$ cat src/rtl/multicycle_control_if.sv
// Handshake bundle between the multicycle control FSM and the datapath/memory side.
// The slave side is the controller; the master side drives opcode and memory status.
interface multicycle_control_if #(
  parameter int OPW = 6
);
  logic [OPW-1:0] opcode;
  logic           mem_ready;
  logic           trap_ack;
  logic [10:0]    control_signal;
  logic           ifetch;
  logic           ir_write;
  logic           pc_write;
  logic           mem_byte;
  logic           instr_done;
  logic [2:0]     state;

  modport master (
    output opcode, mem_ready, trap_ack,
    input  control_signal, ifetch, ir_write, pc_write, mem_byte, instr_done, state
  );

  modport slave (
    input  opcode, mem_ready, trap_ack,
    output control_signal, ifetch, ir_write, pc_write, mem_byte, instr_done, state
  );
endinterface

$ cat src/rtl/multicycle_control.sv
// Multicycle MIPS main control: FETCH/DECODE/EXEC/MEM/WB sequencing with memory
// wait timeout and an illegal-opcode trap. Control word is decoded from state and latched opcode.
module multicycle_control #(
  parameter int OPW          = 6,
  parameter int TO_W         = 4,
  parameter int MEM_TIMEOUT  = 15,
  parameter bit EN_SB        = 1'b1,
  parameter bit EN_IMM_LOGIC = 1'b1
) (
  input logic                 clk,
  input logic                 rst,
  multicycle_control_if.slave bus
);

  typedef enum logic [2:0] {
    S_FETCH  = 3'd0,
    S_DECODE = 3'd1,
    S_EXEC   = 3'd2,
    S_MEM    = 3'd3,
    S_WB     = 3'd4,
    S_TRAP   = 3'd5
  } state_e;

  localparam logic [OPW-1:0] OP_R    = OPW'(0);
  localparam logic [OPW-1:0] OP_J    = OPW'(2);
  localparam logic [OPW-1:0] OP_BEQ  = OPW'(4);
  localparam logic [OPW-1:0] OP_BNE  = OPW'(5);
  localparam logic [OPW-1:0] OP_ADDI = OPW'(8);
  localparam logic [OPW-1:0] OP_SLTI = OPW'(10);
  localparam logic [OPW-1:0] OP_ANDI = OPW'(12);
  localparam logic [OPW-1:0] OP_ORI  = OPW'(13);
  localparam logic [OPW-1:0] OP_LW   = OPW'(35);
  localparam logic [OPW-1:0] OP_SB   = OPW'(40);
  localparam logic [OPW-1:0] OP_SW   = OPW'(43);

  state_e          state_q;
  logic [OPW-1:0]  op_q;
  logic [TO_W-1:0] wait_q;

  function automatic logic op_legal(input logic [OPW-1:0] op);
    case (op)
      OP_R, OP_ADDI, OP_LW, OP_SW, OP_J, OP_BEQ, OP_BNE: op_legal = 1'b1;
      OP_SB:                                             op_legal = EN_SB;
      OP_SLTI, OP_ANDI, OP_ORI:                          op_legal = EN_IMM_LOGIC;
      default:                                           op_legal = 1'b0;
    endcase
  endfunction

  logic is_r, is_lw, is_sw, is_sb, is_j, is_br, is_imm, is_addi, is_mem, timed_out;
  assign is_r      = (op_q == OP_R);
  assign is_lw     = (op_q == OP_LW);
  assign is_sw     = (op_q == OP_SW);
  assign is_sb     = (op_q == OP_SB);
  assign is_j      = (op_q == OP_J);
  assign is_br     = (op_q == OP_BEQ) || (op_q == OP_BNE);
  assign is_imm    = (op_q == OP_SLTI) || (op_q == OP_ANDI) || (op_q == OP_ORI);
  assign is_addi   = (op_q == OP_ADDI);
  assign is_mem    = is_lw || is_sw || is_sb;
  assign timed_out = (wait_q == TO_W'(MEM_TIMEOUT));

  // wait_q defaults to zero so it clears on every state change; only a stall in FETCH/MEM keeps counting
  always_ff @(posedge clk or posedge rst) begin
    if (rst) begin
      state_q <= S_FETCH;
      op_q    <= '0;
      wait_q  <= '0;
    end else begin
      wait_q <= '0;
      case (state_q)
        S_FETCH, S_MEM: begin
          if (bus.mem_ready) begin
            if (state_q == S_FETCH) state_q <= S_DECODE;
            else if (is_lw)         state_q <= S_WB;
            else                    state_q <= S_FETCH;
          end else if (timed_out) begin
            state_q <= S_TRAP;
          end else begin
            wait_q <= wait_q + TO_W'(1);
          end
        end
        S_DECODE: begin
          op_q    <= bus.opcode;
          state_q <= op_legal(bus.opcode) ? S_EXEC : S_TRAP;
        end
        S_EXEC: begin
          if (is_j || is_br) state_q <= S_FETCH;
          else if (is_mem)   state_q <= S_MEM;
          else               state_q <= S_WB;
        end
        S_WB:    state_q <= S_FETCH;
        S_TRAP:  if (bus.trap_ack) state_q <= S_FETCH;
        default: state_q <= S_FETCH;
      endcase
    end
  end

  logic [1:0] alu_op;
  logic       alu_src;
  always_comb begin
    alu_op = 2'b00;
    if (is_r)        alu_op = 2'b10;
    else if (is_br)  alu_op = 2'b01;
    else if (is_imm) alu_op = 2'b11;
  end
  assign alu_src = is_mem || is_addi || is_imm;

  // ir_write/pc_write/instr_done mark the completing cycle of a memory wait, so they follow mem_ready there
  always_comb begin
    bus.control_signal = '0;
    bus.ifetch         = 1'b0;
    bus.ir_write       = 1'b0;
    bus.pc_write       = 1'b0;
    bus.mem_byte       = 1'b0;
    bus.instr_done     = 1'b0;
    case (state_q)
      S_FETCH: begin
        bus.ifetch   = 1'b1;
        bus.ir_write = bus.mem_ready;
        bus.pc_write = bus.mem_ready;
      end
      S_EXEC: begin
        bus.control_signal[5:4] = alu_op;
        bus.control_signal[2]   = alu_src;
        bus.control_signal[10]  = is_j;
        bus.control_signal[9]   = is_br;
        bus.pc_write            = is_j;
        bus.instr_done          = is_j || is_br;
      end
      S_MEM: begin
        bus.control_signal[2] = 1'b1;
        bus.control_signal[8] = is_lw;
        bus.control_signal[7] = is_sw || is_sb;
        bus.mem_byte          = is_sb;
        bus.instr_done        = bus.mem_ready && (is_sw || is_sb);
      end
      S_WB: begin
        bus.control_signal[5:4] = alu_op;
        bus.control_signal[2]   = alu_src;
        bus.control_signal[6]   = is_lw;
        bus.control_signal[1]   = 1'b1;
        bus.control_signal[0]   = is_r;
        bus.instr_done          = 1'b1;
      end
      S_TRAP:  bus.control_signal[3] = 1'b1;
      default: ;
    endcase
  end

  assign bus.state = state_q;

endmodule

$ cat src/flat_wrapper.sv
// flat-port wrapper written by rule: the top's interface ports become plain ports
module multicycle_control_flat 
#(
  parameter int OPW          = 6,
  parameter int TO_W         = 4,
  parameter int MEM_TIMEOUT  = 15,
  parameter bit EN_SB        = 1'b1,
  parameter bit EN_IMM_LOGIC = 1'b1
)
  (clk, rst, bus_opcode, bus_mem_ready, bus_trap_ack, bus_control_signal, bus_ifetch, bus_ir_write, bus_pc_write, bus_mem_byte, bus_instr_done, bus_state);
  multicycle_control_if #(.OPW(OPW)) bus_i ();
  input logic clk;
  input logic rst;
  input wire logic [$bits(bus_i.opcode)-1:0] bus_opcode;
  input wire logic [$bits(bus_i.mem_ready)-1:0] bus_mem_ready;
  input wire logic [$bits(bus_i.trap_ack)-1:0] bus_trap_ack;
  output wire logic [$bits(bus_i.control_signal)-1:0] bus_control_signal;
  output wire logic [$bits(bus_i.ifetch)-1:0] bus_ifetch;
  output wire logic [$bits(bus_i.ir_write)-1:0] bus_ir_write;
  output wire logic [$bits(bus_i.pc_write)-1:0] bus_pc_write;
  output wire logic [$bits(bus_i.mem_byte)-1:0] bus_mem_byte;
  output wire logic [$bits(bus_i.instr_done)-1:0] bus_instr_done;
  output wire logic [$bits(bus_i.state)-1:0] bus_state;
  assign bus_i.opcode = bus_opcode;
  assign bus_i.mem_ready = bus_mem_ready;
  assign bus_i.trap_ack = bus_trap_ack;
  assign bus_control_signal = bus_i.control_signal;
  assign bus_ifetch = bus_i.ifetch;
  assign bus_ir_write = bus_i.ir_write;
  assign bus_pc_write = bus_i.pc_write;
  assign bus_mem_byte = bus_i.mem_byte;
  assign bus_instr_done = bus_i.instr_done;
  assign bus_state = bus_i.state;
  multicycle_control #(.OPW(OPW), .TO_W(TO_W), .MEM_TIMEOUT(MEM_TIMEOUT), .EN_SB(EN_SB), .EN_IMM_LOGIC(EN_IMM_LOGIC)) u_core (.clk(clk), .rst(rst), .bus(bus_i));
endmodule
$ cat config.mk
export PLATFORM = asap7
export DESIGN_NAME = multicycle_control_flat
export DESIGN_NICKNAME = d
export VERILOG_FILES = /design/src/rtl/multicycle_control_if.sv /design/src/rtl/multicycle_control.sv /design/src/flat_wrapper.sv
export SDC_FILE = /design/constraint.sdc
export NUM_CORES = 1
export LEC_CHECK = 0
export CORE_MARGIN = 2
export CORE_UTILIZATION = 59
export CORNER = TC
export DETAILED_ROUTE_END_ITERATION = 16
export DONT_BUFFER_PORTS = 1
export PLACE_DENSITY = 0.77
export SLEW_MARGIN = 10
export SYNTH_ARGS = -nofsm -noshare
export SYNTH_HDL_FRONTEND = slang
export SYNTH_SLANG_ARGS = --single-unit
$ cat constraint.sdc
# times in ps, capacitances in fF
create_clock -name clk -period 360 [get_ports clk]
set_clock_uncertainty 10 [all_clocks]
set_input_delay 0 -clock clk [delete_from_list [all_inputs] [get_ports clk]]
set_output_delay 0 -clock clk [all_outputs]
set_load 2 [all_outputs]
$ cat asap7_excerpts/config.mk
# Some lines of asap7/config.mk
# The design's config.mk overrides what is set with ?=.
export DONT_USE_CELLS          = *x1p*_ASAP7* *xp*_ASAP7*
export DONT_USE_CELLS          += SDF* ICG*
export PLACE_DENSITY ?= 0.60
export MIN_ROUTING_LAYER       ?= M2
export MIN_CLK_ROUTING_LAYER   ?= M4
export MAX_ROUTING_LAYER       ?= M7
$ cat asap7_excerpts/tech.lef
# Some lines of asap7/lef/asap7_tech_1x_201209.lef
LAYER M2
  TYPE ROUTING ;
  DIRECTION HORIZONTAL ;
  WIDTH 0.018 ;
  PITCH 0.045 0.036 ;
END M2
LAYER M3
  TYPE ROUTING ;
  DIRECTION VERTICAL ;
  PITCH 0.036 ;
  WIDTH 0.018 ;
END M3
LAYER M4
  TYPE ROUTING ;
  DIRECTION HORIZONTAL ;
  PITCH 0.048 ;
  WIDTH 0.024 ;
END M4
LAYER M5
  TYPE ROUTING ;
  DIRECTION VERTICAL ;
  PITCH 0.048 ;
  WIDTH 0.024 ;
END M5
LAYER M6
  TYPE ROUTING ;
  DIRECTION HORIZONTAL ;
  PITCH 0.064 ;
  WIDTH 0.032 ;
END M6
LAYER M7
  TYPE ROUTING ;
  DIRECTION VERTICAL ;
  PITCH 0.064 ;
  WIDTH 0.032 ;
  TYPE ROUTING ;
  DIRECTION VERTICAL ;
END M7
# Some lines of asap7/lef/asap7sc7p5t_28_R_1x_220121a.lef
SITE asap7sc7p5t
  CLASS CORE ;
  SIZE 0.054 BY 0.270 ;
END asap7sc7p5t
$ cat asap7_excerpts/setRC.tcl
# Some lines of asap7/setRC.tcl
# kohm/um and fF/um, for estimates until the routed wires are extracted.
set_layer_rc -layer M2 -resistance 4.62311E-02 -capacitance 1.84542E-01
set_layer_rc -layer M3 -resistance 3.63251E-02 -capacitance 1.53955E-01
set_layer_rc -layer M4 -resistance 2.03083E-02 -capacitance 1.89434E-01
set_layer_rc -layer M5 -resistance 1.93005E-02 -capacitance 1.71593E-01
set_layer_rc -layer M6 -resistance 1.18619E-02 -capacitance 1.76146E-01
set_layer_rc -layer M7 -resistance 1.25311E-02 -capacitance 1.47030E-01
set_wire_rc -signal -resistance 3.23151E-02 -capacitance 1.73323E-01
set_wire_rc -clock -resistance 5.13971E-02 -capacitance 1.44549E-01
$ cat asap7_excerpts/cells.lib
/* Excerpt of the cell library that the flow read, with its values unchanged. Cells: for some kinds
   of gate, the type with the most instances after synthesis (run 1). Some cells of the worst setup
   path after layout (run 1) are included. Some of that path's arcs have their delay table, with
   only the index points near the path's slews and loads. Of an arc's conditions, only those that
   set its delay on the path are kept. The other tables are samples, cut to their first index
   points. Units and nominal conditions, the same in each file, are given once. Everything else is
   left out. */
/* asap7/lib/NLDM/asap7sc7p5t_INVBUF_RVT_TT_nldm_220122.lib.gz */
library (asap7sc7p5t_INVBUF_RVT_TT_nldm_211120) {
  delay_model : table_lookup;
  capacitive_load_unit (1,ff);
  leakage_power_unit : "1pW";
  time_unit : "1ps";
  voltage_unit : "1V";
  nom_temperature : 25;
  nom_voltage : 0.7;
  operating_conditions (PVT_0P7V_25C) {
    process : 1;
    temperature : 25;
    voltage : 0.7;
  }
  lu_table_template (delay_template_7x7_x1) {
    variable_1 : input_net_transition;
    variable_2 : total_output_net_capacitance;
  }
  cell (INVx1_ASAP7_75t_R) {
    area : 0.04374;
    leakage_power () {
      value : 51.1588;
    }
    pin (Y) {
      direction : output;
      function : "!A";
      max_capacitance : 46.08;
    }
    pin (A) {
      direction : input;
      capacitance : 0.619928;
      rise_capacitance : 0.619928;
      fall_capacitance : 0.619647;
    }
  }
  cell (INVx2_ASAP7_75t_R) {
    area : 0.05832;
    pin (Y) {
      direction : output;
      function : "!A";
      max_capacitance : 92.16;
      timing () {
        related_pin : "A";
        timing_sense : negative_unate;
        timing_type : combinational;
        cell_rise (delay_template_7x7_x1) {
          index_1 ("20, 40, 80");
          index_2 ("2.88, 5.76");
          values ( \
            "14.8192, 20.7805", \
            "20.0835, 27.8112", \
            "27.2426, 38.1003" \
          );
        }
      }
    }
    pin (A) {
      direction : input;
      capacitance : 1.19281;
      rise_capacitance : 1.19281;
      fall_capacitance : 1.19161;
    }
  }
}
/* asap7/lib/NLDM/asap7sc7p5t_OA_RVT_TT_nldm_211120.lib.gz */
library (asap7sc7p5t_OA_RVT_TT_nldm_211120) {
  lu_table_template (delay_template_7x7_x1) {
    variable_1 : input_net_transition;
    variable_2 : total_output_net_capacitance;
  }
  cell (OA21x2_ASAP7_75t_R) {
    area : 0.10206;
    leakage_power () {
      value : 177.822;
    }
    pin (Y) {
      direction : output;
      function : "(A1 * B) + (A2 * B)";
      max_capacitance : 92.16;
      timing () {
        related_pin : "B";
        timing_sense : positive_unate;
        timing_type : combinational;
        when : "(A1 * !A2)";
        cell_rise (delay_template_7x7_x1) {
          index_1 ("5, 10, 20");
          index_2 ("1.44, 2.88");
          values ( \
            "21.7928, 25.4705", \
            "22.9436, 26.6196", \
            "25.2324, 28.9025" \
          );
        }
      }
    }
    pin (A1) {
      direction : input;
      capacitance : 0.554684;
      rise_capacitance : 0.547145;
      fall_capacitance : 0.554684;
    }
    pin (A2) {
      direction : input;
      capacitance : 0.584891;
      rise_capacitance : 0.583924;
      fall_capacitance : 0.584891;
    }
    pin (B) {
      direction : input;
      capacitance : 0.572654;
      rise_capacitance : 0.572654;
      fall_capacitance : 0.565111;
    }
  }
}
/* asap7/lib/NLDM/asap7sc7p5t_SEQ_RVT_TT_nldm_220123.lib */
library (asap7sc7p5t_SEQ_RVT_TT_nldm_220123) {
  lu_table_template (delay_template_7x7) {
    variable_1 : input_net_transition;
    variable_2 : total_output_net_capacitance;
  }
  power_lut_template (passive_power_template_7x1) {
    variable_1 : input_transition_time;
  }
  cell (DFFASRHQNx1_ASAP7_75t_R) {
    area : 0.37908;
    leakage_power () {
      value : 288.555;
    }
    pin (QN) {
      direction : output;
      function : "IQN";
      max_capacitance : 46.08;
      timing () {
        related_pin : "CLK";
        timing_sense : non_unate;
        timing_type : rising_edge;
        cell_fall (delay_template_7x7) {
          index_1 ("20, 40, 80");
          index_2 ("5.76, 11.52, 23.04");
          values ( \
            "85.7377, 107.359, 146.133", \
            "91.4094, 113.046, 151.79", \
            "99.6339, 121.274, 160.028" \
          );
        }
      }
    }
    pin (CLK) {
      direction : input;
      capacitance : 0.462899;
      rise_capacitance : 0.462899;
      fall_capacitance : 0.461096;
      internal_power () {
        when : "(!D * !RESETN * !SETN * !QN)";
        rise_power (passive_power_template_7x1) {
          index_1 ("5, 10");
          values ( \
            "0.267014, 0.264108" \
          );
        }
      }
    }
    pin (D) {
      direction : input;
      capacitance : 0.561679;
      rise_capacitance : 0.561679;
      fall_capacitance : 0.558755;
    }
    pin (RESETN) {
      direction : input;
      capacitance : 0.73979;
      rise_capacitance : 0.73979;
      fall_capacitance : 0.737324;
    }
    pin (SETN) {
      direction : input;
      capacitance : 1.07945;
      rise_capacitance : 1.07724;
      fall_capacitance : 1.07945;
    }
    ff (IQN,IQNN) {
      clear : "!SETN";
      clocked_on : "CLK";
      next_state : "!D";
      preset : "!RESETN";
    }
  }
}
/* asap7/lib/NLDM/asap7sc7p5t_SIMPLE_RVT_TT_nldm_211120.lib.gz */
library (asap7sc7p5t_SIMPLE_RVT_TT_nldm_211120) {
  lu_table_template (delay_template_7x7_x1) {
    variable_1 : input_net_transition;
    variable_2 : total_output_net_capacitance;
  }
  power_lut_template (power_template_7x7_x1) {
    variable_1 : input_transition_time;
    variable_2 : total_output_net_capacitance;
  }
  cell (AND2x2_ASAP7_75t_R) {
    area : 0.08748;
    leakage_power () {
      value : 149.786;
    }
    pin (Y) {
      direction : output;
      function : "(A * B)";
      max_capacitance : 92.16;
      internal_power () {
        related_pin : "B";
        rise_power (power_template_7x7_x1) {
          index_1 ("5, 10, 20");
          index_2 ("1.44, 2.88");
          values ( \
            "0.175097, 0.183024", \
            "0.171715, 0.179555", \
            "0.165623, 0.170173" \
          );
        }
      }
    }
    pin (A) {
      direction : input;
      capacitance : 0.483326;
      rise_capacitance : 0.483326;
      fall_capacitance : 0.470103;
    }
    pin (B) {
      direction : input;
      capacitance : 0.526322;
      rise_capacitance : 0.526025;
      fall_capacitance : 0.526322;
    }
  }
  cell (AND3x1_ASAP7_75t_R) {
    area : 0.08748;
    pin (Y) {
      direction : output;
      function : "(A * B * C)";
      max_capacitance : 46.08;
      timing () {
        related_pin : "B";
        timing_sense : positive_unate;
        timing_type : combinational;
        cell_rise (delay_template_7x7_x1) {
          index_1 ("40, 80, 160");
          index_2 ("1.44, 2.88, 5.76, 11.52");
          values ( \
            "34.1009, 40.6426, 52.5282, 75.4107", \
            "39.9638, 46.6283, 58.6928, 81.8073", \
            "48.1499, 54.9234, 67.0659, 90.2441" \
          );
        }
      }
      timing () {
        related_pin : "C";
        timing_sense : positive_unate;
        timing_type : combinational;
        cell_rise (delay_template_7x7_x1) {
          index_1 ("10, 20");
          index_2 ("0.72, 1.44");
          values ( \
            "24.2844, 28.0267", \
            "26.0358, 29.7683" \
          );
        }
      }
    }
    pin (A) {
      direction : input;
      capacitance : 0.589755;
      rise_capacitance : 0.589102;
      fall_capacitance : 0.589755;
    }
    pin (B) {
      direction : input;
      capacitance : 0.553015;
      rise_capacitance : 0.553015;
      fall_capacitance : 0.541101;
    }
    pin (C) {
      direction : input;
      capacitance : 0.55229;
      rise_capacitance : 0.55229;
      fall_capacitance : 0.539277;
    }
  }
  cell (NAND2x1_ASAP7_75t_R) {
    area : 0.08748;
    leakage_power () {
      value : 91.2355;
    }
    pin (Y) {
      direction : output;
      function : "(!A) + (!B)";
      max_capacitance : 46.08;
    }
    pin (A) {
      direction : input;
      capacitance : 0.990183;
      rise_capacitance : 0.990183;
      fall_capacitance : 0.953971;
    }
    pin (B) {
      direction : input;
      capacitance : 0.990331;
      rise_capacitance : 0.988843;
      fall_capacitance : 0.990331;
    }
  }
  cell (OR2x2_ASAP7_75t_R) {
    area : 0.08748;
    pin (Y) {
      direction : output;
      function : "(A) + (B)";
      max_capacitance : 92.16;
      timing () {
        related_pin : "A";
        timing_sense : positive_unate;
        timing_type : combinational;
        cell_rise (delay_template_7x7_x1) {
          index_1 ("10, 20, 40");
          index_2 ("1.44, 2.88");
          values ( \
            "20.4722, 23.8963", \
            "23.8738, 27.2537", \
            "29.8404, 33.2585" \
          );
        }
      }
    }
    pin (A) {
      direction : input;
      capacitance : 0.506717;
      rise_capacitance : 0.495458;
      fall_capacitance : 0.506717;
    }
    pin (B) {
      direction : input;
      capacitance : 0.520764;
      rise_capacitance : 0.520764;
      fall_capacitance : 0.519559;
    }
  }
}
# Word level (Yosys, flattened, before mapping)
# Cells that the tools add are included.
totals:
  reg_bits: 13
  latchBits: 0
  mem_bits_rw: 0
  romBits: 0
  input_bits: 10
  out_inout_bits: 19
  word_cells: 78
  mem_count: 0
op_classes:
  add_sub_neg: 1
  multipliers: 0
  n_div: 0
  magnitude_cmp: 0
  n_eq_ne: 28
  n_shift: 0
  n_mux: 29
  bitwise_logic: 0
  n_reduce_logical: 17
ops:
  columns: ["op", "count"]
  rows:
  - ["6-bit by 4-bit equality test with 1-bit output (second input constant)", 8]
  - ["6-bit equality test (second input constant)", 6]
  - ["6-bit by 3-bit equality test with 1-bit output (second input constant)", 4]
  - ["3-bit 2-to-1 mux", 8]
  - ["2-bit 2-to-1 mux", 7]
  - ["6-bit by 2-bit equality test with 1-bit output (second input constant)", 2]
  - ["6-bit logical NOT", 2]
  - ["4-bit 2-to-1 mux", 3]
  - ["3-bit one-hot mux with 4 select lines", 1]
  - ["11-bit OR reduction", 1]
  - ["1-bit logical OR", 9]
  - ["1-bit 2-to-1 mux", 7]
  - ["3-bit by 2-bit equality test with 1-bit output (second input constant)", 2]
  - ["3-bit equality test (second input constant)", 2]
  - ["4-bit by 1-bit adder with 4-bit output (second input constant)", 1]
  - ["4-bit equality test (second input constant)", 1]
  - ["1-bit one-hot mux with 2 select lines", 2]
  - ["2-bit OR reduction", 2]
  - ["3-bit by 1-bit equality test with 1-bit output (second input constant)", 1]
  - ["3-bit logical NOT", 1]
  - ["3-bit by 2-bit inequality test with 1-bit output (second input constant)", 1]
  - ["1-bit one-hot mux with 3 select lines", 1]
  - ["2-bit inequality test (second input constant)", 1]
  - ["2-bit AND reduction", 1]
  - ["1-bit logical AND", 1]

# Depth between registers and ports, before layout
# Gate-level depths: netlist (run 1).
logic_depth:
  depth_word: 7
  ltp_mapped: 7

# Worst setup path after synthesis (run 1)
# OpenSTA, ideal clock, no wires.
synth_path:
  path_type: "reg2reg"
  from: "register u_core.op_q[0]"
  to: "register u_core.state_q[1] (netlist: u_core.bus.state[1])"
  setup_time_ps: 25.7
  t_arrival_ps: 206.4
  required_ps: 324.3
  slack_ps: 117.9
  stages_incl_launch_ff: 7
  period_less_slack_ps: 242.1
  path_cell_list: "DFFASRHQNx1 -> BUFx6f -> OR2x2 -> OA21x2 -> OR5x1 -> AND3x2 -> AOI22x1"
synth_between:
  elab_chain_len: 6
synth_rtl:
  columns: ["item", "line", "rtl"]
  rows:
  - ["start: declaration", "multicycle_control.sv:37", "logic [OPW-1:0] op_q;"]
  - ["start signal: assignment", "multicycle_control.sv:82", "op_q <= bus.opcode;"]
  - ["6-bit equality test, on equally long branches", "multicycle_control.sv:51, multicycle_control.sv:52", null]
  - ["1-bit logical OR (2 in series)", "multicycle_control.sv:58", "assign is_mem = is_lw || is_sw || is_sb;"]
  - ["3-bit 2-to-1 mux", "multicycle_control.sv:87", "else if (is_mem) state_q <= S_MEM;"]
  - ["3-bit 2-to-1 mux *", "multicycle_control.sv:86", "if (is_j || is_br) state_q <= S_FETCH;"]
  - ["3-bit one-hot mux with 4 select lines *", "multicycle_control.sv:69", "case (state_q)"]
  - ["end signal: assignment", "multicycle_control.sv:83", "state_q <= op_legal(bus.opcode) ? S_EXEC : S_TRAP;"]
  - ["end: declaration", "multicycle_control.sv:36", "state_e state_q;"]
# Mark *: on every way between the ends. The rest lies on a longest branch, timed or not.
# A chain may end at the register's enable or synchronous reset.

# Final worst setup path (run 1)
layout_path:
  from: "register u_core.state_q[1] (netlist: u_core.bus.state[1])"
  to: "output port bus_control_signal[4]"
layout_between:
  elab_chain_len: 3
layout_rtl:
  columns: ["item", "line", "rtl"]
  rows:
  - ["3-bit by 2-bit equality test with 1-bit output / 3-bit equality test (equally long branches)", "multicycle_control.sv:115", "case (state_q)"]
  - ["2-bit OR reduction (no line) *", null, null]
  - ["2-bit 2-to-1 mux *", "multicycle_control.sv:115", null]
  - ["end: declaration", "flat_wrapper.sv:17", "output wire logic [$bits(bus_i.control_signal)-1:0] bus_control_signal;"]
# Marked as above.

# The excerpt's cells in the synthesized netlist (run 1)
synth_cells_by_type:
  columns: ["cell_type", "count", "total_area_um2"]
  rows:
  - ["DFFASRHQNx1", 13, 4.928]
  - ["AND2x2", 13, 1.137]
  - ["NAND2x1", 11, 0.962]
  - ["INVx1", 11, 0.481]
  - ["AND3x1", 10, 0.875]
  - ["OA21x2", 8, 0.816]
  - ["OR2x2", 5, 0.437]
  - ["INVx2", 2, 0.117]
  - ["other types (27)", 54, 6.546]
  - ["all cells", 127, 16.300]

# Worst setup path after layout (run 1), arc by arc
# With extracted wires. A load is pins plus wire; the timer also models wire resistance, so a delay can differ from the table's value at that load.
layout_path_start:
  path_type: "reg2out"
  launch_clk_at_ps: 41.1
layout_path_arcs:
  columns: ["cell_type", "arc", "edges", "input_wire_delay_ps", "input_slew_ps", "output_load_fF", "arc_delay_ps"]
  rows:
  - ["DFFASRHQNx1", "CLK->QN", "rise->fall", 0.0, 24.1, 8.05, 94.8]
  - ["INVx2", "A->Y", "fall->rise", 1.4, 74.7, 5.27, 34.7]
  - ["AND3x1", "B->Y", "rise->rise", 0.3, 42.3, 3.35, 42.6]
  - ["OR2x2", "A->Y", "rise->rise", 0.7, 37.1, 1.22, 28.4]
  - ["AND3x1", "C->Y", "rise->rise", 0.1, 11.4, 1.14, 26.7]
  - ["OA21x2", "B->Y", "rise->rise", 0.1, 17.6, 2.25, 26.6]
layout_path_end:
  t_arrival_ps: 297.8
  required_ps: 350.0
  slack_ps: 52.2

==> key figures, run 1 <==
Layout
  • Final cell count without fillers: 197
  • P&R area growth vs syn: 16.28%
  • Core Util, Final: 0.7523
  • Nets: 172
  • Antenna diodes: 0
  • Layout cell share with drive strength beyond 1: 0.4286

Setup path
  • CP max FO: 9
  • RR Endpoint: u_core.bus.state[1]
  • CP arrival: 298 ps
  • Worst setup EP type: primary output
  • Worst r2r path cells: 5
  • Critical path class: reg -> out
  • Critical Path RT: 350 ps
  • Reg2Reg Setup Slack: 60 ps
  • Reg2reg start: u_core.bus.state[1]
  • CP startpoint kind: flip-flop

STA
  • Worst slew pin tran: 106.0 ps
  • Post-layout min period: 307.8 ps
  • Final hold viol count: 0
  • Setup Viol. Count Final: 0
  • Relative slew slack: 0.6688
  • Max-slew violation count: 0
  • Setup TNS: 0 ps
  • RSZ-0062 raised after global routing: no
  • Max Freq: 3249 MHz
  • Period utilization: 0.8551

Drt
  • Wire per inst: 1.766 um
  • First-pass DRT Iterations: 4
  • Initial drt markers: 39
  • Antenna viol nets, final: 0
  • Residual DRC: 0
  • DR vias/cell: 6.492
  • Final wirelength: 348 um
  • Routed vias: 1279

Floorplanning
  • Ports: 29
  • Core Rows: 18
  • Chip width: 9.256 um
  • Die Area: 85.67 um2
  • DIE HEIGHT: 9.256 um
  • Initial Utilization: 0.6470
  • Core Region: 25.19 um2

Power and ir drop
  • PwrDens: 16630 nW/um2
  • Overall Power: 0.0003153 W
  • Peak VDD IR: 0.006812 V
  • Leakage power: 13.43 nW

Placement
  • RePlAce Congestion: 0.5333
  • Hpwl dp: 268.6 um
  • Post-placement cell count: 166
  • Port buffer count: 0

Global route
  • Largest net degree at the start of global routing: 14
  • Total gr overflow: 0
  • Total GRT Usage: 0.04803
  • Global-route wire length before repair: 553 um
  • Number of global-route vias before repair: 1199

CTS
  • Cts hold-fix bufs: 27
  • Setup Buffers After CTS: 0
  • Reg clk slew, reported paths: 24 ps
  • Post_cts resized: 0
  • Clock tree from TritonCTS: done
  • Clk buf depth: 2
  • Worst-skew pair later-pin latency: 41 ps
  • H-tree levels: 1
  • Clk sinks: 13
  • Clock Root Buffer: BUFx2
  • CTS buffer count: 3

Yosys
  • Mapped Cells: 127
  • Syn Area/Cell: 0.1283 um2
  • Synthesis warning total: 1
  • Post-synthesis cell type count: 35
  • Number of synthesized register bits: 13
  • Post-synthesis sequential area ratio: 0.3023
  • Post-Syn Area: 16.30 um2

Run status
  • Outcome: finished, final reports clean

Min path
  • WHS Path Cells: 4
  • Min-delay src: bus_opcode[1]
  • Worst Hold Class: in -> reg
  • Hold EP: u_core.bus.state[0]

Run
  • Max Cap Viol: 0
==> state kept, by name, indices dropped and copies added, names as in the netlist <==
name	count
u_core.bus.state	3
u_core.op_q	6
u_core.wait_q	4
==> worst max-delay path by stage <==
stage	start	slack [ps]	endpoint	cells after the start
after CTS	u_core.bus.state[1]	53	bus_control_signal[4]	5
after global placement	u_core.bus.state[1]	86	u_core.bus.state[1]	4
after global routing	u_core.bus.state[1]	43	bus_control_signal[4]	5
after floorplan	u_core.op_q[0]	118	u_core.bus.state[1]	6
final	u_core.bus.state[1]	52	bus_control_signal[4]	5
after detailed placement	u_core.bus.state[1]	81	u_core.bus.state[1]	4
==> cell usage after synthesis, drive strengths merged <==
master,n,area share
INV,14,0.042
AND2,13,0.070
AND3,13,0.085
DFFASRHQN,13,0.30
NAND2,11,0.059
BUF,9,0.072
OA21,8,0.050
OR3,7,0.038
AO21,5,0.028
OR2,5,0.027
AND5,4,0.029
AND4,3,0.020
AO32,3,0.021
NOR2,3,0.016
AO221,2,0.018
AOI22,2,0.018
OAI21,2,0.014
XNOR2,2,0.021
AO31,1,0.014
AOI21,1,0.0072
NAND3,1,0.0098
OA31,1,0.013
OR4,1,0.0063
OR5,1,0.0072
TIEHI,1,0.0027
XOR2,1,0.0098
==> worst max-delay path: stages (launching register included) <==
cell and delay [ps]:
DFFASRHQNx1 95, INVx2 35, AND3x1 43, OR2x2 28, AND3x1 27, OA21x2 27
==> cell families (layout without fill, tap and decap cells) <==
kind of cell,after synthesis,after routing,share of synthesized area
buffers and inverters,23,45,0.1145
xor gates and xnor gates,3,3,0.03041
and+or+nand+nor,62,62,0.3658
DFF,13,13,0.3023
other,1,13,0.002683
AOI/OAI and AO/OA,25,25,0.1843
==> placed cells by master, fill, tap and decap left out <==
cell,netlist,layout
TIEHIx1,1,13
AO21x2,1,1
NAND3x1,1,1
AND3x2,1,1
INVx2,2,2
XOR2x2,1,1
DFFASRHQNx1,13,13
NAND2x1,11,11
AO221x1,2,2
OR3x1,7,7
AND5x1,4,4
AO21x1,4,4
INVx4,1,1
XNOR2x1,1,1
XNOR2x2,1,1
AND2x2,13,13
AND4x1,2,2
AOI21x1,1,1
OR4x1,1,1
NOR2x1,3,3
AND3x1,10,10
OR2x2,5,5
OA21x2,8,8
AND4x2,1,1
AND3x4,2,2
OR5x1,1,1
INVx1,11,11
AO31x2,1,1
BUFx2,1,31
OAI21x1,2,2
OA31x2,1,1
AOI22x1,2,2
AO32x1,3,3
==> cell type report <==
type	count	area [um2]
Fill cell	135	6.240
Tap cell	36	1.050
Inverter	14	0.6853
Tie cell	13	0.5686
Clock buffer	4	0.2916
Timing Repair Buffer	27	1.968
Sequential cell	13	4.928
Multi-Input combinational cell	90	9.462
==> layer usage <==
layer | vias up | global-route usage | wire [um]
M4 | 11 | 0.02700 | 52
M7 | - | 0 | 0
M2 | 678 | 0.1040 | 128
M6 | 0 | 0 | 0
M3 | 97 | 0.09107 | 158
M5 | 0 | 0.01225 | 10
M1 | 493 | - | -
==> power by group <==
part	switching (W)	total [W]	internal, W	leakage (nW)
clock	0.0000135	0.0000247	0.0000113	0.273
combinational	0.0000858	0.000185	0.0000988	10.9
sequential	0.0000424	0.000106	0.0000635	2.21
==> stage by stage <==
step	cell area (um2)	setup slack, ps	hold slack (ps)
floorplan	16.83	117.9	-4.393
global placement	16.69	86.31	0.5593
detailed placement	16.69	80.76	1.264
CTS	18.95	52.60	3.034
global route	18.95	42.57	2.793
finish	18.95	52.17	3.432
(Power assumes the default switching activity.)
==> inputs of run 2 (changes only) <==
--- a/config.mk
+++ b/config.mk
@@ -5,6 +5,7 @@
 export SDC_FILE = /design/constraint.sdc
 export NUM_CORES = 1
 export LEC_CHECK = 0
+export ABC_AREA = 1
 export CORE_MARGIN = 2
 export CORE_UTILIZATION = 59
 export CORNER = TC
==> key figures, run 2 <==
Layout
  • Commonest non-fill, non-tap cells in the layout: BUFx2, NOR2x1, INVx1, NAND2x1
  • Antenna diodes: 0
  • P&R area growth vs syn: 19.83%
  • Largest register by flop count: u_core.op_q
  • FILL cells: 139
  • Max reg flops: 6
  • Layout cell share with drive strength beyond 1: 0.2973
  • Commonest non-fill, non-tap cell in the layout: BUFx2
  • Nets: 196

Floorplanning
  • Core Region: 27.43 um2
  • Ports: 29
  • Core Rows: 19
  • Chip width: 9.445 um
  • Initial Utilization: 0.6380
  • DIE HEIGHT: 9.445 um
  • Die Area: 89.21 um2

Yosys
  • FFs w/ async S/R, synth: 1.000
  • Compound-gate portion of the synthesized area: 0.1917
  • Simple-gate share of the synthesized area: 0.4225
  • Number of synthesized register bits: 13
  • Adder-cell share of the synthesized area: 0
  • Area fraction of the dominant cell type after synthesis: 0.2817
  • Synthesis warning total: 1
  • Ys flop type: DFFASRHQNx1
  • Synth top cells by count: NOR2x1, INVx1, NAND2x1, DFFASRHQNx1, AOI21x1
  • Post-Syn Area: 17.50 um2
  • Mapped Cells: 145
  • Post-synthesis cell type count: 26
  • Main combinational cell family by area after synthesis: simple AND/OR/NAND/NOR gates
  • Post-synthesis sequential area ratio: 0.2817
  • Most common cell in the synthesized netlist: NOR2x1
  • XOR/XNOR Fraction of Synth Area: 0
  • Main area contributors after synthesis: DFFASRHQNx1, NOR2x1, NAND2x1
  • Syn Area/Cell: 0.1207 um2
  • Post-synth top area cell: DFFASRHQNx1

Setup path
  • CP startpoint kind: flip-flop
  • Worst setup EP type: flip-flop
  • CP arrival: 322 ps
  • Critical path class: reg -> reg
  • CP max FO: 6
  • Critical Path RT: 378 ps

STA
  • Relative slew slack: 0.6226
  • Setup TNS: 0 ps
  • Worst slew pin tran: 120.8 ps
  • Max-slew violation count: 0
  • Post-layout min period: 303.8 ps
  • Setup Viol. Count Final: 0
  • RSZ-0062 raised after global routing: no
  • Final hold viol count: 0
  • Period utilization: 0.8439
  • Max Freq: 3291 MHz
  • Setup ws final: 56.19 ps

CTS
  • Reg clk slew, reported paths: 24 ps
  • Clk buf depth: 2
  • Worst-skew pair later-pin latency: 42 ps
  • Clock tree from TritonCTS: done
  • Clk sinks: 13
  • H-tree levels: 1
  • Post_cts resized: 0
  • CTS buffer count: 3
  • Setup Buffers After CTS: 0
  • Clock Root Buffer: BUFx2

Drt
  • Routed vias: 1260
  • Final wirelength: 335 um
  • First-pass DRT Iterations: 3
  • Residual DRC: 0
  • DR vias/cell: 5.650
  • Wire per inst: 1.502 um
  • Initial drt markers: 7
  • Antenna viol nets, final: 0

Power and ir drop
  • Net Sw Frac: 0.5333
  • Sw power: 0.0001648 W
  • Leakage power: 14.46 nW
  • Clock power frac: 0.081
  • Reg power frac: 0.286
  • Peak VDD IR: 0.007615 V
  • PwrDens: 14740 nW/um2
  • Logic pwr share: 0.633
  • Int Pwr: 0.0001442 W

Global route
  • Number of global-route vias before repair: 1216
  • Global-route wire length before repair: 557 um
  • Total gr overflow: 0
  • Total GRT Usage: 0.04751
  • Largest net degree at the start of global routing: 14

Placement
  • Place WS: 83.79 ps
  • Hpwl dp: 282.6 um
  • RePlAce Congestion: 0.5007
  • Port buffer count: 0

Min path
  • Worst Hold Class: in -> reg

Run status
  • Outcome: finished, final reports clean

Run
  • Max Cap Viol: 0
-- run 2: cell families after synthesis --
family | count (synthesis)
buffers and inverters | 28
AND/OR/NAND/NOR | 72
other | 1
flip-flops | 13
AO/OA/AOI/OAI | 31
-- run 2: per-stage QoR --
| step | total power, W | area, um2 | utilization | instances | hold WS, ps |
|---|---|---|---|---|---|
| 6_report | 0.0003090 | 20.97 | 0.7645 | 223 | 2.924 |
| 5_1_grt | 0.0003230 | 20.97 | 0.7645 | 223 | 1.199 |
| 4_1_cts | 0.0003104 | 20.97 | 0.7645 | 223 | 1.151 |
| 3_3_place_gp | 0.0002686 | 18.63 | 0.6794 | 191 | -1.796 |
| 2_1_floorplan | 0.0002624 | 18.02 | - | 157 | -4.393 |
| 3_5_place_dp | 0.0002708 | 18.63 | 0.6794 | 191 | -1.592 |
-- run 2: timing repair --
| action | in CTS | in global routing |
|---|---|---|
| endpoints found under the hold margin | 26 | 0 |
| setup endpoints to repair | 0 | 0 |
| hold buffers | 28 | 0 |
-- run 2: path summary, 6_finish.rpt --
kind                       depth (start not counted)           startpoint  slack (ps)             endpoint
max reg2reg                                        8  u_core.bus.state[1]          56  u_core.bus.state[0]
max in group asynchronous                          5                  rst         316       u_core.op_q[1]
min                                                4        bus_opcode[3]           3       u_core.op_q[3]
max                                                8  u_core.bus.state[1]          56  u_core.bus.state[0]
min reg2reg                                        1     u_core.wait_q[3]          49     u_core.wait_q[3]
min in group asynchronous                          5                  rst           3       u_core.op_q[3]
-- run 2: routing by layer --
layer | global-route usage | wire length [um] | share of wire | vias up
M1 | - | - | - | 524
M2 | 0.09341 | 123 | 0.37 | 655
M3 | 0.09476 | 152 | 0.45 | 69
M4 | 0.02782 | 45 | 0.13 | 12
M5 | 0.01570 | 13 | 0.039 | 0
M6 | 0 | 0 | 0 | 0
M7 | 0 | 0 | 0 | -
-- run 2: area by class of cell --
cell class              instances  area [um2]  area share
repair buffers                 29       2.129      0.1015
multi-input cells             103       10.75      0.5125
well taps                      38       1.108     0.05285
tie cells                      13      0.5686     0.02712
flip-flops and latches         13       4.928      0.2350
inverters                      23       1.196     0.05702
clock buffers                   4      0.2916     0.01391
-- run 2: power groups by stage --
stage / logic [W] / clock network, W / registers [W]
after floorplan: 0.000186 / 0 / 0.0000764
after global placement: 0.000179 / 0 / 0.0000893
after detailed placement: 0.000181 / 0 / 0.0000899
after CTS: 0.000197 / 0.0000251 / 0.0000887
after global routing: 0.000206 / 0.0000265 / 0.0000902
final: 0.000196 / 0.0000249 / 0.0000884
-- run 2: critical path, cell delays in order (launching register included) --
cell and delay, ps:
DFFASRHQNx1 111, NOR2x2 35, NAND2x2 25, AOI21x1 13
BUFx2 25, NAND2x1 20, AOI21x1 15, AOI21x1 14
BUFx2 19
==> inputs of run 3 (changes only) <==
--- a/config.mk
+++ b/config.mk
@@ -7,7 +7,7 @@
 export LEC_CHECK = 0
 export ABC_AREA = 1
 export CORE_MARGIN = 2
-export CORE_UTILIZATION = 59
+export CORE_UTILIZATION = 56
 export CORNER = TC
 export DETAILED_ROUTE_END_ITERATION = 16
 export DONT_BUFFER_PORTS = 1
==> constraint.sdc (replaced) <==
# times in ps, capacitances in fF
create_clock -name clk -period 270 [get_ports clk]
set_clock_uncertainty 10 [all_clocks]
set_input_delay 0 -clock clk [delete_from_list [all_inputs] [get_ports clk]]
set_output_delay 0 -clock clk [all_outputs]
set_load 2 [all_outputs]
==> key figures, run 3 (same netlist as run 2, synthesis figures left out) <==
Floorplanning
  • Chip width: 9.589 um
  • DIE HEIGHT: 9.589 um
  • Initial Utilization: 0.5882
  • Core Region: 29.74 um2
  • Core Rows: 20
  • Die Area: 91.95 um2
  • Ports: 29

Setup path
  • CP max FO: 4
  • Crit path cell chain: NOR2x1 > AND3x1 > NOR2x1 > BUFx6f > INVx2 > NAND2x1 > NAND3x1 > BUFx2
  • Critical Path RT: 286 ps
  • Critical Path Most Common Cell: NOR2x1
  • Worst setup EP type: flip-flop
  • CP arrival: 283 ps
  • CP startpoint kind: flip-flop
  • Critical path class: reg -> reg
  • Slowest stage delay, CP: 81 ps
  • CP max-delay cell: DFFASRHQNx1

STA
  • Setup TNS: 0 ps
  • RSZ-0062 raised after global routing: yes
  • Setup Viol. Count Final: 0
  • Max-slew violation count: 0
  • Final hold viol count: 0
  • Period utilization: 0.9898
  • Worst slew pin tran: 56.53 ps
  • Max Freq: 3742 MHz
  • Relative slew slack: 0.8233
  • Post-layout min period: 267.2 ps

Power and ir drop
  • Peak VDD IR: 0.01244 V
  • Overall Power: 0.0004940 W
  • Clock power frac: 0.066
  • Net Sw Frac: 0.4940
  • Int Pwr: 0.0002500 W
  • Logic pwr share: 0.733
  • Leakage power: 18.66 nW
  • Sw power: 0.0002440 W
  • PwrDens: 20900 nW/um2
  • Reg power frac: 0.201

Drt
  • Residual DRC: 0
  • Wire per inst: 1.598 um
  • Initial drt markers: 10
  • Antenna viol nets, final: 0
  • Routed vias: 1408
  • Final wirelength: 398 um
  • DR vias/cell: 5.655
  • First-pass DRT Iterations: 3

Global route
  • Largest net degree at the start of global routing: 14
  • Grt M3 use: 0.1059
  • Total gr overflow: 0
  • Number of global-route vias before repair: 1348
  • Top Usage Layer GRT: M3
  • Global-route wire length before repair: 609 um
  • M2 GRT Util: 0.09992
  • Grt M4 use: 0.02295
  • Total GRT Usage: 0.05089

Layout
  • FILL cells: 140
  • Max reg flops: 6
  • Layout cell share with drive strength beyond 1: 0.4067
  • Largest register by flop count: u_core.op_q
  • Antenna diodes: 0
  • Nets: 220
  • P&R area growth vs syn: 35.08%
  • Commonest non-fill, non-tap cell in the layout: BUFx2
  • Final cell count without fillers: 249
  • Commonest non-fill, non-tap cells in the layout: BUFx2, NOR2x1, BUFx3, INVx1

Placement
  • Hpwl dp: 300.1 um
  • Post-placement cell count: 204
  • RePlAce Congestion: 0.5144
  • Port buffer count: 0

CTS
  • CTS buffer count: 3
  • Clk buf depth: 2
  • H-tree levels: 1
  • Clock Root Buffer: BUFx2
  • Clk sinks: 13
  • Clock tree from TritonCTS: done
  • Worst-skew pair later-pin latency: 41 ps
  • Reg clk slew, reported paths: 24 ps

Run status
  • Outcome: finished, final reports clean

Run
  • Max Cap Viol: 0

Min path
  • Worst Hold Class: in -> reg
==> run 3: repair_timing <==
item / in CTS / in global routing
gates resized for setup: 2 / 5
hold endpoints to repair: 26 / 0
setup endpoints to repair: 2 / 4
hold buffers: 27 / 0
setup buffers: 3 / 11
pin swaps: 1 / 11
==> run 3: final cells by class <==
type                       count  area, um2  area share
inverter                      23      1.225     0.05182
sequential                    13      4.928      0.2085
multi-input combinational    103      11.10      0.4695
tie                           13     0.5686     0.02406
timing repair buffer          53      4.359      0.1845
clock buffer                   4     0.2916     0.01234
tap                           40      1.166     0.04935
==> run 3: worst paths after layout <==
| kind | start | to | slack [ps] | cells after the start |
|---|---|---|---|---|
| worst max-delay path | u_core.op_q[1] | u_core.bus.state[1] | 3 | 8 |
| worst min-delay path | bus_opcode[1] | u_core.bus.state[0] | 1 | 6 |
| worst max register to register | u_core.op_q[1] | u_core.bus.state[1] | 3 | 8 |
| worst min register to register | u_core.wait_q[3] | u_core.wait_q[3] | 49 | 1 |
| max in group asynchronous | rst | u_core.op_q[0] | 223 | 5 |
| min in group asynchronous | rst | u_core.wait_q[0] | 4 | 5 |
==> run 3: stage by stage <==
stage          cell area, um2  hold WS [ps]  worst slack [ps]    util
6_report                23.63         1.182             2.760  0.7946
4_1_cts                 22.31      0.009825            0.3083  0.7500
3_5_place_dp            19.71        -1.418             23.81  0.6627
3_3_place_gp            19.71        -1.695             27.98  0.6627
5_1_grt                 23.63        0.7126            -5.521  0.7946
2_1_floorplan           18.02        -4.393             18.27       -
==> run 3: power by group through the flow <==
stage / clock network [W] / registers, W / logic (W)
after CTS: 0.0000331 / 0.0000990 / 0.000319
after global placement: 0 / 0.000103 / 0.000282
after detailed placement: 0 / 0.000104 / 0.000285
final: 0.0000326 / 0.0000992 / 0.000362
after floorplan: 0 / 0.000102 / 0.000248
after global routing: 0.0000359 / 0.000100 / 0.000379
==> run 3: worst max-delay path, delay by kind of cell, from the launching register on <==
family | cells | cell delay, ps
buffers and inverters | 3 | 51
AND/OR/NAND/NOR | 5 | 110
flip-flops | 1 | 81
==> run 3: layer usage <==
metal | vias to the layer above | wire length, um | part of all wire
M1 | 572 | - | -
M2 | 752 | 138 | 0.35
M3 | 71 | 198 | 0.50
M4 | 13 | 45 | 0.11
M5 | 0 | 15 | 0.038
M6 | 0 | 0 | 0
M7 | - | 0 | 0
